`config.mk`:
```
export PLATFORM = asap7
export DESIGN_NAME = instruction_fetch
export DESIGN_NICKNAME = d
export VERILOG_FILES = /design/src/rtl/instruction_fetch.sv
export SDC_FILE = /design/constraint.sdc
export NUM_CORES = 1
export LEC_CHECK = 0
export ABC_AREA = 1
export BUFFER_PORTS_ARGS = -buffer_cell BUFx4_ASAP7_75t_R
export CORE_AREA = 1.5 1.5 19 19.2
export CORNER = WC
export CTS_CLUSTER_DIAMETER = 8
export DETAILED_ROUTE_END_ITERATION = 10
export DIE_AREA = 0 0 20.5 20.7
export SLEW_MARGIN = 20
export SYNTH_ARGS = -nofsm -noshare
export SYNTH_HDL_FRONTEND = slang
export SYNTH_SLANG_ARGS = --single-unit
```
`constraint.sdc`:
```
# times in ps, capacitances in fF
create_clock -name Clock -period 760 [get_ports Clock]
set_clock_uncertainty 15 [all_clocks]
set_input_delay 76 -clock Clock [delete_from_list [all_inputs] [get_ports Clock]]
set_output_delay 76 -clock Clock [all_outputs]
set_load 3 [all_outputs]
```
`src/rtl/instruction_fetch.sv`:
```
// rtl/instruction_fetch.sv - prefetching instruction fetch unit with a BUF_DEPTH-entry buffer
// Optional halt-on-ECALL behaviour is enabled by defining FETCH_HALT_ON_ECALL_EN.
module instruction_fetch #(
   parameter logic [31:0] RESET_PC  = 32'h00000000,
   parameter int          BUF_DEPTH = 2
) (
   input  logic        Clock,
   input  logic        Reset,
   output logic [31:0] ReadAddress,
   input  logic [31:0] Instruction,
   output logic        FetchValid,
   input  logic        FetchReady,
   output logic [31:0] FetchInstruction,
   output logic [31:0] FetchPC,
   input  logic        BranchTaken,
   input  logic [31:0] BranchTarget,
   output logic        Halted
);
   localparam int PTR_W = $clog2(BUF_DEPTH);
   localparam int CNT_W = PTR_W + 1;
   localparam logic [CNT_W-1:0] FULL_CNT = CNT_W'(BUF_DEPTH);

   logic [31:0]      fetch_addr;
   logic [31:0]      target_aligned;
   logic [31:0]      pc_mem    [BUF_DEPTH];
   logic [31:0]      instr_mem [BUF_DEPTH];
   logic [PTR_W-1:0] head;
   logic [PTR_W-1:0] tail;
   logic [CNT_W-1:0] count;
   logic             empty;
   logic             full;
   logic             pop;
   logic             push;
   logic             halted;

   assign target_aligned = BranchTarget & 32'hFFFF_FFFC;
   assign empty          = (count == '0);
   assign full           = (count == FULL_CNT);
   assign pop            = !empty && FetchReady;
   // A full buffer still accepts a new word when its head leaves on the same edge.
   assign push           = !halted && (!full || pop);

   always_ff @(posedge Clock) begin
      if (Reset) begin
         fetch_addr <= RESET_PC;
         head       <= '0;
         tail       <= '0;
         count      <= '0;
         for (int i = 0; i < BUF_DEPTH; i++) begin
            pc_mem[i]    <= '0;
            instr_mem[i] <= '0;
         end
      end else if (BranchTaken) begin
         fetch_addr <= target_aligned;
         head       <= '0;
         tail       <= '0;
         count      <= '0;
      end else begin
         if (push) begin
            pc_mem[tail]    <= fetch_addr;
            instr_mem[tail] <= Instruction;
            tail            <= tail + PTR_W'(1);
            fetch_addr      <= fetch_addr + 32'd4;
         end
         if (pop) begin
            head <= head + PTR_W'(1);
         end
         if (push && !pop) begin
            count <= count + CNT_W'(1);
         end else if (pop && !push) begin
            count <= count - CNT_W'(1);
         end
      end
   end

`ifdef FETCH_HALT_ON_ECALL_EN
   logic halt_q;

   // The ECALL word itself is buffered; only the fetches after it are suppressed.
   always_ff @(posedge Clock) begin
      if (Reset || BranchTaken) begin
         halt_q <= 1'b0;
      end else if (push && (Instruction == 32'h0000_0073)) begin
         halt_q <= 1'b1;
      end
   end
   assign halted = halt_q;
`else
   assign halted = 1'b0;
`endif

   assign ReadAddress      = fetch_addr;
   assign FetchValid       = !empty;
   assign FetchInstruction = instr_mem[head];
   assign FetchPC          = pc_mem[head];
   assign Halted           = halted;

endmodule
```
`asap7_excerpts/config.mk`:
```
# Excerpt of asap7/config.mk
# A value set with ?= is a default, which the design's own settings replace.
export DONT_USE_CELLS          = *x1p*_ASAP7* *xp*_ASAP7*
export DONT_USE_CELLS          += SDF* ICG*
export MIN_ROUTING_LAYER       ?= M2
export MIN_CLK_ROUTING_LAYER   ?= M4
export MAX_ROUTING_LAYER       ?= M7
```
`asap7_excerpts/tech.lef`:
```
# Excerpt of asap7/lef/asap7_tech_1x_201209.lef
LAYER M1
  TYPE ROUTING ;
  DIRECTION VERTICAL ;
  PITCH 0.036 ;
  WIDTH 0.018 ;
END M1
LAYER M2
  TYPE ROUTING ;
  DIRECTION HORIZONTAL ;
  WIDTH 0.018 ;
  PITCH 0.045 0.036 ;
END M2
LAYER M3
  TYPE ROUTING ;
  DIRECTION VERTICAL ;
  PITCH 0.036 ;
  WIDTH 0.018 ;
END M3
LAYER M4
  TYPE ROUTING ;
  DIRECTION HORIZONTAL ;
  PITCH 0.048 ;
  WIDTH 0.024 ;
END M4
LAYER M5
  TYPE ROUTING ;
  DIRECTION VERTICAL ;
  PITCH 0.048 ;
  WIDTH 0.024 ;
END M5
LAYER M6
  TYPE ROUTING ;
  DIRECTION HORIZONTAL ;
  PITCH 0.064 ;
  WIDTH 0.032 ;
END M6
LAYER M7
  TYPE ROUTING ;
  DIRECTION VERTICAL ;
  PITCH 0.064 ;
  WIDTH 0.032 ;
  TYPE ROUTING ;
  DIRECTION VERTICAL ;
END M7
# Excerpt of asap7/lef/asap7sc7p5t_28_R_1x_220121a.lef
SITE asap7sc7p5t
  CLASS CORE ;
  SIZE 0.054 BY 0.270 ;
END asap7sc7p5t
```
`asap7_excerpts/setRC.tcl`:
```
# Excerpt of asap7/setRC.tcl
# Resistance in kohm and capacitance in fF, per um of wire. Final timing uses extracted values instead.
set_layer_rc -layer M2 -resistance 4.62311E-02 -capacitance 1.84542E-01
set_layer_rc -layer M3 -resistance 3.63251E-02 -capacitance 1.53955E-01
set_layer_rc -layer M4 -resistance 2.03083E-02 -capacitance 1.89434E-01
set_layer_rc -layer M5 -resistance 1.93005E-02 -capacitance 1.71593E-01
set_layer_rc -layer M6 -resistance 1.18619E-02 -capacitance 1.76146E-01
set_layer_rc -layer M7 -resistance 1.25311E-02 -capacitance 1.47030E-01
set_wire_rc -signal -resistance 3.23151E-02 -capacitance 1.73323E-01
set_wire_rc -clock -resistance 5.13971E-02 -capacitance 1.44549E-01
```
`asap7_excerpts/cells.lib`:
```
/* An excerpt, not the whole library; the values are those that the flow read. It holds, for a
   selection of cell families, the type with the most total area after synthesis (run 1). Some cells
   of the worst setup path after layout (run 1) are included. Delay tables are given for some arcs
   of that path. Of an arc's conditions, only those that set its delay on the path are kept. All
   files have the units and conditions of the first. Everything else is left out. */
/* asap7/lib/NLDM/asap7sc7p5t_AO_RVT_SS_nldm_211120.lib.gz */
library (asap7sc7p5t_AO_RVT_SS_nldm_211120) {
  delay_model : table_lookup;
  capacitive_load_unit (1,ff);
  leakage_power_unit : "1pW";
  time_unit : "1ps";
  voltage_unit : "1V";
  input_threshold_pct_fall : 50;
  input_threshold_pct_rise : 50;
  nom_temperature : 100;
  nom_voltage : 0.63;
  output_threshold_pct_fall : 50;
  output_threshold_pct_rise : 50;
  slew_lower_threshold_pct_fall : 10;
  slew_lower_threshold_pct_rise : 10;
  slew_upper_threshold_pct_fall : 90;
  slew_upper_threshold_pct_rise : 90;
  operating_conditions (PVT_0P63V_100C) {
    process : 1;
    temperature : 100;
    voltage : 0.63;
  }
  lu_table_template (delay_template_7x7_x1) {
    variable_1 : input_net_transition;
    variable_2 : total_output_net_capacitance;
  }
  cell (AO21x1_ASAP7_75t_R) {
    area : 0.08748;
    pin (Y) {
      direction : output;
      function : "(A1 * A2) + (B)";
      max_capacitance : 46.08;
      timing () {
        related_pin : "B";
        timing_sense : positive_unate;
        timing_type : combinational;
        when : "(!A1 * A2)";
        cell_fall (delay_template_7x7_x1) {
          index_1 ("5, 10, 20, 40, 80, 160, 320");
          index_2 ("0.72, 1.44, 2.88, 5.76, 11.52, 23.04, 46.08");
          values ( \
            "31.2939, 35.9284, 43.8623, 58.3496, 86.4216, 142.189, 253.517", \
            "32.5565, 37.1781, 45.1118, 59.6041, 87.6796, 143.442, 254.774", \
            "34.9007, 39.5338, 47.4676, 61.9615, 90.0488, 145.816, 257.153", \
            "39.6074, 44.2429, 52.202, 66.7101, 94.7986, 150.574, 261.908", \
            "46.4002, 51.3717, 59.6695, 74.382, 102.516, 158.295, 269.628", \
            "56.1711, 61.4026, 69.9784, 84.9869, 113.421, 169.265, 280.581", \
            "69.7435, 75.4813, 84.6152, 100.108, 128.731, 184.926, 296.471" \
          );
        }
      }
    }
    pin (A1) {
      direction : input;
      capacitance : 0.514506;
    }
    pin (A2) {
      direction : input;
      capacitance : 0.528252;
    }
    pin (B) {
      direction : input;
      capacitance : 0.529141;
    }
  }
  cell (AO32x1_ASAP7_75t_R) {
    area : 0.11664;
    leakage_power () {
      value : 1602.66;
    }
    pin (Y) {
      direction : output;
      function : "(A1 * A2 * A3) + (B1 * B2)";
      max_capacitance : 46.08;
    }
    pin (A1) {
      direction : input;
      capacitance : 0.466978;
    }
    pin (A2) {
      direction : input;
      capacitance : 0.382854;
    }
    pin (A3) {
      direction : input;
      capacitance : 0.431154;
    }
    pin (B1) {
      direction : input;
      capacitance : 0.415392;
    }
    pin (B2) {
      direction : input;
      capacitance : 0.373094;
    }
  }
}
/* asap7/lib/NLDM/asap7sc7p5t_SEQ_RVT_SS_nldm_220123.lib */
library (asap7sc7p5t_SEQ_RVT_SS_nldm_220123) {
  cell (DFFHQNx1_ASAP7_75t_R) {
    area : 0.2916;
    leakage_power () {
      value : 3148.24;
    }
    pin (QN) {
      direction : output;
      function : "IQN";
      max_capacitance : 46.08;
    }
    pin (CLK) {
      direction : input;
      capacitance : 0.446638;
    }
    pin (D) {
      direction : input;
      capacitance : 0.524726;
    }
    ff (IQN,IQNN) {
      clocked_on : "CLK";
      next_state : "!D";
    }
  }
}
/* asap7/lib/NLDM/asap7sc7p5t_SIMPLE_RVT_SS_nldm_211120.lib.gz */
library (asap7sc7p5t_SIMPLE_RVT_SS_nldm_211120) {
  lu_table_template (delay_template_7x7_x1) {
    variable_1 : input_net_transition;
    variable_2 : total_output_net_capacitance;
  }
  cell (NOR2x1_ASAP7_75t_R) {
    area : 0.08748;
    leakage_power () {
      value : 1352.53;
    }
    pin (Y) {
      direction : output;
      function : "(!A * !B)";
      max_capacitance : 46.08;
      timing () {
        related_pin : "B";
        timing_sense : negative_unate;
        timing_type : combinational;
        cell_fall (delay_template_7x7_x1) {
          index_1 ("5, 10, 20, 40, 80, 160, 320");
          index_2 ("0.72, 1.44, 2.88, 5.76, 11.52, 23.04, 46.08");
          values ( \
            "10.1934, 13.9223, 20.9734, 34.9962, 62.8774, 118.555, 229.875", \
            "11.8605, 15.5936, 22.746, 36.7519, 64.6009, 120.45, 231.687", \
            "15.4593, 19.281, 26.4083, 40.5106, 68.3756, 124.102, 235.211", \
            "20.5977, 25.8017, 33.9297, 48.0459, 75.9674, 131.651, 242.712", \
            "27.8939, 35.2207, 46.3748, 63.4005, 91.3216, 146.939, 257.706", \
            "38.4387, 48.4326, 64.1508, 87.6635, 122.453, 178.686, 287.481", \
            "53.7454, 67.3051, 89.0294, 120.683, 169.392, 239.551, 352.34" \
          );
        }
      }
    }
    pin (A) {
      direction : input;
      capacitance : 0.940205;
    }
    pin (B) {
      direction : input;
      capacitance : 0.955654;
    }
  }
}
```
* Cells and area after synthesis (run 1), for the excerpt's cell types *
instances and area
  library cell      number  area of all instances (µm²)
  DFFHQNx1          159     46.364
  AO32x1            124     14.463
  NOR2x1            116     10.148
  AO21x1            83      7.261
  other types (25)  574     45.271
  total             1056    123.507

* Worst setup path after layout (run 1), arc by arc *
With extracted wires. A load is pins plus wire; the timer also models wire resistance, so a delay can differ from the table's value at that load.

start of the path
  kind = reg-to-output
  clock arrival at the launching flip-flop = 124.2 ps

arcs
  library cell  timing arc  edge in and out  wire delay to the input (ps)  slew at the input (ps)  load (fF)  arc delay (ps)  arrival at the output (ps)
  DFFHQNx3      CLK -> QN   rise -> rise     0.0                           23.9                    34.10      181.8           306.0
  BUFx6f        A -> Y      rise -> rise     4.9                           199.0                   41.30      96.8            407.6
  NOR2x1        B -> Y      rise -> fall     13.5                          123.2                   0.62       32.3            453.4
  AO21x1        B -> Y      fall -> fall     0.0                           32.2                    0.95       39.2            492.7
  BUFx4         A -> Y      fall -> fall     0.1                           19.8                    3.25       45.4            538.2

at the end point
  data arrival time = 538.5 ps
  required time = 669.0 ps
  setup slack = 130.5 ps

==> flow_summary.toml, run 1 <==
[global_routing]
grt_pass1_wl_mm = 4.08
grt_max_degree = 85
grt_pass1_vias = 7812
overflow = 0
grt_util_all_layers_pct = 7.59

[timing]
max_freq_ghz = 1.59
tightest_slew_ps = 221
post-route-period-util_pct = 82.8
relSlewSlack_pct = 31.0
slew_viol_final = 0
hold_viol = 0
grt_setup_unrepaired = "false"
setup_viol = 0
whs_ps = 8.11
fin_crit_ps = 630
fin_tns_setup_ps = 0

[route]
ant_nets = 0
drc = 0
first_pass_iters = 4
vias_per_cell = 6.89
drt_iter0_markers = 177
wl_m2_mm = 1.12
dr_total_vias = 8592
wl_m4_microns = 228
dr_wl_m3_mm = 1.27
wl_per_cell_microns = 2.16
drt_wl_total_mm = 2.70

[clock_tree]
cts_tree = "built"
cts-root-buf = "BUFx4"
clk_latency_ps = 127
cts.clk_slew.worst_paths_ps = 26
post-cts-setup-buffer-count = 0
cts_buffer_depth = 2
numClockSinks = 159
cts_max_level = 4
numCtsBuffers = 17

[floorplanning]
core_area_sq_um = 306
row_count = 65
die_height_microns = 20.7
start_util_pct = 40.3
dieArea_sq_um = 424
io_pins = 166
die_width_microns = 20.5

[worst_setup_path]
worstReg2RegStart = "count[1]"
worst_setup_path_end_kind = "output pin"
crit_type = "flop to output pin"
path_max_fanout = 48
critical-path-max-stage-delay_ps = 182
crit_required_ps = 669
path_cells = "BUFx6f > NOR2x1 > AO21x1 > BUFx4"
arrival_ps = 539
start_kind = "flop"
cpMaxStageDelayCell = "DFFHQNx3"
ff2ff_setup_slack_ps = 239

[place]
gp_routability_congestion = 0.553
hpwl_mm = 1.80
portBuffers = 158
postPlaceCellArea_sq_um = 128

[synth]
yosysWarnings = 1
ys_ff_latch = 159
yosysSeqAreaShare_pct = 37.5
synth_top_area_share_pct = 37.5
ys_types = 29
synthTopCellsByArea = "DFFHQNx1 (38%), AO32x1 (12%), NOR2x1 (8.2%), BUFx2 (7.2%), AO21x1 (5.9%)"
synth_cells = 1056
synth_compound_area_share_pct = 25.7
synth_fa_ha_area_share_pct = 0
syn-cell-area_sq_um = 124
synth-simple-area-share_pct = 17.2
synth_comb_area_leader = "compound AO/OA/AOI/OAI gates"
synth_top_area_cell = "DFFHQNx1"
syn_avg_cell_area_sq_um = 0.117
synth_xor_area_share_pct = 0.390

[layout]
layout.nets = 1172
diodes = 0
area_delta_synth_final_pct = 13.1
fin_area_sq_um = 140
drive_above_1_share_pct = 29.0

[min_path]
hp-class = "input pin to flop"
min_from = "BranchTarget[19]"

[pwr]
ir_drop_mv = 1.88
power_density_mw_per_mm2 = 3580
leakagePower_nw = 1780

[run]
max_cap_viol_count = 0

[status]
status = "completed"
[cells by family after synthesis]
kind of cell              count (synthesis)
AOI/OAI and AO/OA                       295
xor gates and xnor gates                  3
buffers and inverters                   366
DFF                                     159
other                                     1
and+or+nand+nor                         232
[path summary, 6_finish.rpt]
path                    endpoint  cells after the start
max reg2reg     instr_mem[0][17]                      7
max          FetchInstruction[1]                      4
min              ReadAddress[19]                      4
min reg2reg        pc_mem[0][10]                      2
[flip-flops by register name, indices dropped and copies added, names as in the netlist, named ones only]
| signal | flops |
|---|---|
| ReadAddress | 30 |
| count | 2 |
| head | 1 |
| instr_mem | 64 |
| pc_mem | 60 |
| tail | 1 |
[layout make-up]
cell class / instances / area, sq um
timing repair buffer: 223 / 21.4
clock buffer: 24 / 5.55
inverter: 168 / 7.51
fill: 1604 / 166
tie: 5 / 0.219
sequential: 159 / 46.4
clock inverter: 8 / 1.28
tap: 130 / 3.79
multi-input combinational: 530 / 53.5
[worst max-delay path: cells and delay by family (launching register included)]
family / cells / cell delay, ps
buffers and inverters: 2 / 142
and+or+nand+nor: 1 / 32
DFF: 1 / 182
AOI/OAI and AO/OA: 1 / 39
[where the power goes]
part | internal (mW) | total, mW | switching (mW)
sequential | 0.208 | 0.215 | 0.00664
clock | 0.128 | 0.210 | 0.0822
combinational | 0.0366 | 0.0757 | 0.0379
total | 0.372 | 0.500 | 0.127
[metrics by stage]
stage | utilization (%) | std cells | power, mW | setup slack (ps)
2_1_floorplan | - | 1060 | 0.277 | 346
3_3_place_gp | 41.9 | 1157 | 0.293 | 176
3_5_place_dp | 41.9 | 1157 | 0.294 | 173
4_1_cts | 45.1 | 1232 | 0.503 | 125
5_1_grt | 45.6 | 1247 | 0.514 | 101
6_report | 45.6 | 1247 | 0.500 | 130
[Yosys cell counts]
cell and n:
NOR3x1 2, AOI21x1 35, AND2x4 3, OA211x2 4, OA21x2 24, NAND3x1 4, OAI21x1 23, INVx2 4
TIELOx1 1, AOI211x1 1, INVx1 162, NOR2x2 4, AO32x1 124, NOR2x1 116, OR4x1 1, BUFx3 68
NAND2x2 1, AOI221x1 1, DFFHQNx1 159, XOR2x2 3, NAND2x1 68, OR3x1 1, BUFx12f 1, AND2x2 23
INVx4 2, AND3x1 9, AO21x1 83, BUFx2 122, BUFx6f 7
[what timing repair did]
| action | in CTS | in global routing |
|---|---|---|
| hold buffers | 43 | 13 |
| resized for setup | 0 | 0 |
| endpoints found under the hold margin | 75 | 15 |
[routing by layer]
layer  share of wire (%)  track usage (%)  vias up
M5                   2.6             1.88        0
M1                     -                -     3471
M2                    42             18.0     4597
M4                   8.5             2.57       84
M7                     0                0        -
M6                     0                0        0
M3                    47             14.6      440
[placed cells by master (no fill, tap or decap), types with 4 or more instances in the layout]
| master | count |
|---|---|
| AO21x1 | 83 |
| OAI21x1 | 23 |
| NAND2x1 | 68 |
| BUFx4 | 159 |
| AND2x2 | 23 |
| BUFx24 | 4 |
| AO32x1 | 124 |
| OA21x2 | 24 |
| NAND3x1 | 4 |
| BUFx2 | 59 |
| NOR2x1 | 116 |
| NOR2x2 | 4 |
| AND3x1 | 9 |
| INVx1 | 162 |
| DFFHQNx1 | 158 |
| TIELOx1 | 5 |
| OA211x2 | 4 |
| INVx5 | 4 |
| BUFx10 | 17 |
| AOI21x1 | 35 |
Note: power is estimated with default switching activity, not from simulation.
==> run 2: changes to the inputs <==
==> constraint.sdc (replaced) <==
# times in ps, capacitances in fF
create_clock -name Clock -period 620 [get_ports Clock]
set_clock_uncertainty 15 [all_clocks]
set_input_delay 62 -clock Clock [delete_from_list [all_inputs] [get_ports Clock]]
set_output_delay 62 -clock Clock [all_outputs]
set_load 3 [all_outputs]
==> run 2 against run 1 <==
Compared with the run above:
- critical path depth unchanged
- utilization up 1.5 points
- first-iteration DRC count decreased by 4.5%
- hold slack better by 0.28 ps
- sequential share of layout area shrank 1.0 points
- flip-flop and latch count did not move
- power increased by 27%
- clock power is 31% higher
- final cell count is 3.8% higher
- via count up 1.5%
==> flow_summary.toml, run 2 (synthesis results as in run 1) <==
[status]
status = "completed"

[clock_tree]
numCtsBuffers = 17
cts_tree = "built"
post-cts-setup-buffer-count = 0
cts-root-buf = "BUFx4"
cts_max_level = 4
cts.repair.resized = 0
cts_buffer_depth = 2
cts.clk_slew.worst_paths_ps = 25
clk_latency_ps = 128
numClockSinks = 159

[timing]
hold_viol = 0
relSlewSlack_pct = 28.9
grt_setup_unrepaired = "false"
fin_crit_ps = 565
post-route-period-util_pct = 91.1
fin_tns_setup_ps = 0
setup_viol = 0
slew_viol_final = 0
tightest_slew_ps = 227
max_freq_ghz = 1.77
setup_slack_ps = 55.3

[run]
max_cap_viol_count = 0

[route]
wl_per_cell_microns = 2.08
vias_per_cell = 6.73
drc = 0
wl_m2_mm = 1.13
dr_total_vias = 8717
wl_m4_microns = 229
ant_nets = 0
dr_wl_m3_mm = 1.26
drt_wl_total_mm = 2.69
first_pass_iters = 3
drt_iter0_markers = 169

[layout]
final_common_cell = "INVx1"
drive_above_1_share_pct = 31.9
layout.nets = 1220
diodes = 0
fillers = 1627
final_cell_mix = "INVx1 (162), BUFx4 (159), DFFHQNx1 (158), AO32x1 (124), NOR2x1 (116)"
top_register = "instr_mem"
area_delta_synth_final_pct = 16.7
largest_reg_flops = 64

[min_path]
min_to = "ReadAddress[28]"
hp-class = "input pin to flop"
hold_depth = 4
min_from = "BranchTarget[28]"

[floorplanning]
die_height_microns = 20.7
dieArea_sq_um = 424
die_width_microns = 20.5
row_count = 65
io_pins = 166
start_util_pct = 40.3
core_area_sq_um = 306

[pwr]
ir_drop_mv = 1.75
leakagePower_nw = 1850
power_density_mw_per_mm2 = 4410

[worst_setup_path]
rr_worst_depth = 9
r2r-end = "ReadAddress[24]"
worstReg2RegStart = "count[1]"
crit_type = "flop to output pin"
worst_setup_path_end_kind = "output pin"
crit_required_ps = 543
ff2ff_setup_slack_ps = 102
path_max_fanout = 50
start_kind = "flop"
arrival_ps = 488

[place]
portBuffers = 158
pre_cts_slack_ps = 128
hpwl_mm = 1.81
gp_routability_congestion = 0.548

[global_routing]
overflow = 0
grt_pass1_wl_mm = 4.18
grt_pass1_vias = 8212
grt_util_all_layers_pct = 7.72
grt_max_degree = 75
run 2: cell count changes in the layout (fill, tap and decap cells not counted), moves of 2 or more:
cell,change
BUFx2,+43
BUFx3,+4
BUFx24,+2
BUFx6f,-2
INVx6,-2
run 2: report_power, final:
group | internal (mW) | total, mW | switching (mW) | leakage [nW]
Sequential | 0.255 | 0.263 | 0.00768 | 425
Clock | 0.175 | 0.276 | 0.100 | 145
Combinational | 0.0487 | 0.0978 | 0.0478 | 1280
run 2: cell type report:
cell class,instances,area (sq um),share of cell area (%)
flip-flops and latches,159,46.4,32.2
inverters,168,7.51,5.21
repair buffers,271,25.2,17.5
multi-input cells,530,53.5,37.1
clock inverters,7,1.37,0.951
well taps,130,3.79,2.63
clock buffers,25,6.23,4.32
tie cells,5,0.219,0.152
run 2: how the worst max path moves through the flow:
stage          slack, ps               to  cells after the start  startpoint
6_report              55       FetchPC[4]                      4        flop
5_1_grt               30      FetchPC[16]                      4        flop
4_1_cts               57       FetchPC[4]                      4        flop
3_5_place_dp         128  instr_mem[1][6]                      7    count[1]
3_3_place_gp         132    pc_mem[0][17]                      7    count[1]
2_1_floorplan        206    pc_mem[1][21]                      8    count[1]
run 2: stage by stage:
stage / hold slack, ps / util (%) / cells / instance area, sq um / total power [mW]
after floorplan: 57.3 / - / 1060 / 124 / 0.339
after global placement: 78.1 / 42.0 / 1161 / 128 / 0.360
after detailed placement: 79.0 / 42.0 / 1161 / 128 / 0.360
after CTS: 0.417 / 46.7 / 1287 / 143 / 0.641
after global routing: 2.36 / 47.1 / 1295 / 144 / 0.654
final: 8.39 / 47.1 / 1295 / 144 / 0.636
run 2: layer usage:
metal,global-route usage (%),part of all wire (%),vias up
M3,15.2,47,434
M1,-,-,3567
M4,2.70,8.5,90
M2,17.9,42,4626
M6,0,0,0
M7,0,0,-
M5,1.81,2.7,0
run 2: worst max-delay path, cell delays in order (launching register included):
cell	delay (ps)
DFFHQNx3	116
BUFx5	96
NOR2x1	39
AO21x1	40
BUFx4	45
run 2: timing repair:
| action | CTS | global route |
|---|---|---|
| hold buffers | 94 | 4 |
| endpoints found under the hold margin | 92 | 5 |
| setup endpoints to repair | 0 | 0 |
==> run 3: changes to the inputs <==
--- a/config.mk
+++ b/config.mk
@@ -12,6 +12,7 @@
 export CTS_CLUSTER_DIAMETER = 8
 export DETAILED_ROUTE_END_ITERATION = 10
 export DIE_AREA = 0 0 20.5 20.7
+export SKIP_LAST_GASP = 1
 export SLEW_MARGIN = 20
 export SYNTH_ARGS = -nofsm -noshare
 export SYNTH_HDL_FRONTEND = slang
==> constraint.sdc (replaced) <==
# times in ps, capacitances in fF
create_clock -name Clock -period 620 [get_ports Clock]
set_clock_uncertainty 15 [all_clocks]
set_input_delay 31 -clock Clock [delete_from_list [all_inputs] [get_ports Clock]]
set_output_delay 31 -clock Clock [all_outputs]
set_load 3 [all_outputs]
==> run 3 against run 2 <==
Compared with the run above:
- flip-flop and latch count is the same
- global-route usage grew 0.39 points
- power shrank 5.0%
- critical path type is now flop to flop
- largest cell class unchanged
- largest power group is now sequential cells
==> flow_summary.toml, run 3 (synthesis results as in run 1) <==
[global_routing]
grt_pass1_vias = 8823
overflow = 0
grt_max_degree = 98
grt_util_all_layers_pct = 8.11
grt_pass1_wl_mm = 4.41

[worst_setup_path]
path_max_fanout = 21
critPathBufInv = 4
path_delay_family = "buffers and inverters"
crit_required_ps = 709
critical-path-max-stage-delay_ps = 105
worst_setup_path_end_kind = "flop"
path_cells = "INVx2 > NAND2x2 > NOR2x2 > AND2x4 > INVx2 > OA21x2 > OAI21x1 > BUFx2 > AOI21x1 > BUFx2"
cpMaxStageDelayCell = "DFFHQNx1"
crit_type = "flop to flop"
start_kind = "flop"
arrival_ps = 643

[timing]
tightest_slew_ps = 233
slew_viol_final = 0
fin_tns_setup_ps = 0
max_freq_ghz = 1.81
setup_slack_ps = 66.3
setup_viol = 0
hold_viol = 0
fin_crit_ps = 554
post-route-period-util_pct = 89.3
relSlewSlack_pct = 27.3
grt_setup_unrepaired = "false"

[floorplanning]
io_pins = 166
row_count = 65
die_height_microns = 20.7
dieArea_sq_um = 424
start_util_pct = 40.3
die_width_microns = 20.5
core_area_sq_um = 306

[layout]
fin_area_sq_um = 151
final_common_cell = "BUFx2"
area_delta_synth_final_pct = 22.1
top_register = "instr_mem"
drive_above_1_share_pct = 37.6
diodes = 0
fillers = 1628
layout.nets = 1326
final_cell_mix = "BUFx2 (212), INVx1 (162), BUFx4 (159), DFFHQNx1 (158), AO32x1 (124)"
largest_reg_flops = 64

[clock_tree]
post-cts-setup-buffer-count = 0
cts_buffer_depth = 2
numClockSinks = 159
cts.clk_slew.worst_paths_ps = 26
clk_latency_ps = 128
cts-root-buf = "BUFx4"
cts_max_level = 4
numCtsBuffers = 17
cts_tree = "built"

[pwr]
combPwrFrac_pct = 17.7
leakagePower_nw = 1940
pwr-share-clk_pct = 38.8
internal_power_mw = 0.444
seqPwrFrac_pct = 43.5
switching_power_mw = 0.159
ir_drop_mv = 1.51
p_total_mw = 0.604
switching_share_pct = 26.2
power_density_mw_per_mm2 = 4010

[route]
vias_per_cell = 6.61
dr_total_vias = 9251
wl_per_cell_microns = 2.02
drt_iter0_markers = 171
ant_nets = 0
drt_wl_total_mm = 2.83
drc = 0
first_pass_iters = 4

[place]
portBuffers = 158
gp_routability_congestion = 0.550
hpwl_mm = 1.80
postPlaceCellArea_sq_um = 128
pre_cts_slack_ps = 101

[status]
status = "completed"

[run]
max_cap_viol_count = 0

[min_path]
hp-class = "input pin to flop"
-- run 3: cell count changes in the layout (fill, tap and decap cells not counted) --
cell / delta
BUFx10: +1
BUFx12: -1
BUFx2: +110
BUFx24: -4
BUFx3: -3
BUFx4f: -2
BUFx6f: +2
CKINVDCx5p33: +2
INVx5: -1
INVx6: +1
-- run 3: layout make-up --
| cell class | count | area [sq um] | area share, % |
|---|---|---|---|
| Sequential cell | 159 | 46.4 | 30.8 |
| Inverter | 168 | 7.51 | 4.98 |
| Clock buffer | 22 | 4.72 | 3.13 |
| Tap cell | 130 | 3.79 | 2.51 |
| Multi-Input combinational cell | 530 | 53.5 | 35.5 |
| Tie cell | 5 | 0.219 | 0.145 |
| Clock inverter | 9 | 2.03 | 1.34 |
| Timing Repair Buffer | 377 | 32.7 | 21.7 |
-- run 3: power by group through the flow --
stage / combinational (mW) / clock (mW) / sequential (mW)
3_5_place_dp: 0.0893 / 0 / 0.271
4_1_cts: 0.107 / 0.238 / 0.263
5_1_grt: 0.113 / 0.246 / 0.263
2_1_floorplan: 0.0693 / 0 / 0.270
6_report: 0.107 / 0.235 / 0.263
3_3_place_gp: 0.0890 / 0 / 0.271
-- run 3: path summary, 6_finish.rpt --
path,startpoint,end,slack (ps),cells past startpoint
hold / removal,BranchTarget[9],ReadAddress[9],7,4
setup reg to reg,count[1],ReadAddress[20],66,10
hold reg to reg,pc_mem[0][31],pc_mem[0][31],79,2
setup / recovery,count[1],ReadAddress[20],66,10
-- run 3: layer usage --
layer	wire, microns	GRT usage [%]
M7	0	0
M6	0	0
M5	69	1.72
M4	250	2.54
M3	1350	16.2
M2	1150	18.9
-- run 3: metrics by stage --
stage	utilization [%]	std cells	hold slack, ps
final	49.3	1400	7.12
after detailed placement	42.0	1160	66.7
after global routing	49.3	1400	0.993
after floorplan	-	1060	26.3
after CTS	49.1	1398	4.36
after global placement	42.0	1160	66.2
-- run 3: timing repair --
action | 4_1_cts | 5_1_grt
hold buffers | 207 | 0
gates resized for setup | 0 | 0
hold endpoints to repair | 99 | 0
-- run 3: worst min-delay path: stages --
cell	delay, ps
BUFx2	19
BUFx4	31
OA21x2	28
OA211x2	34
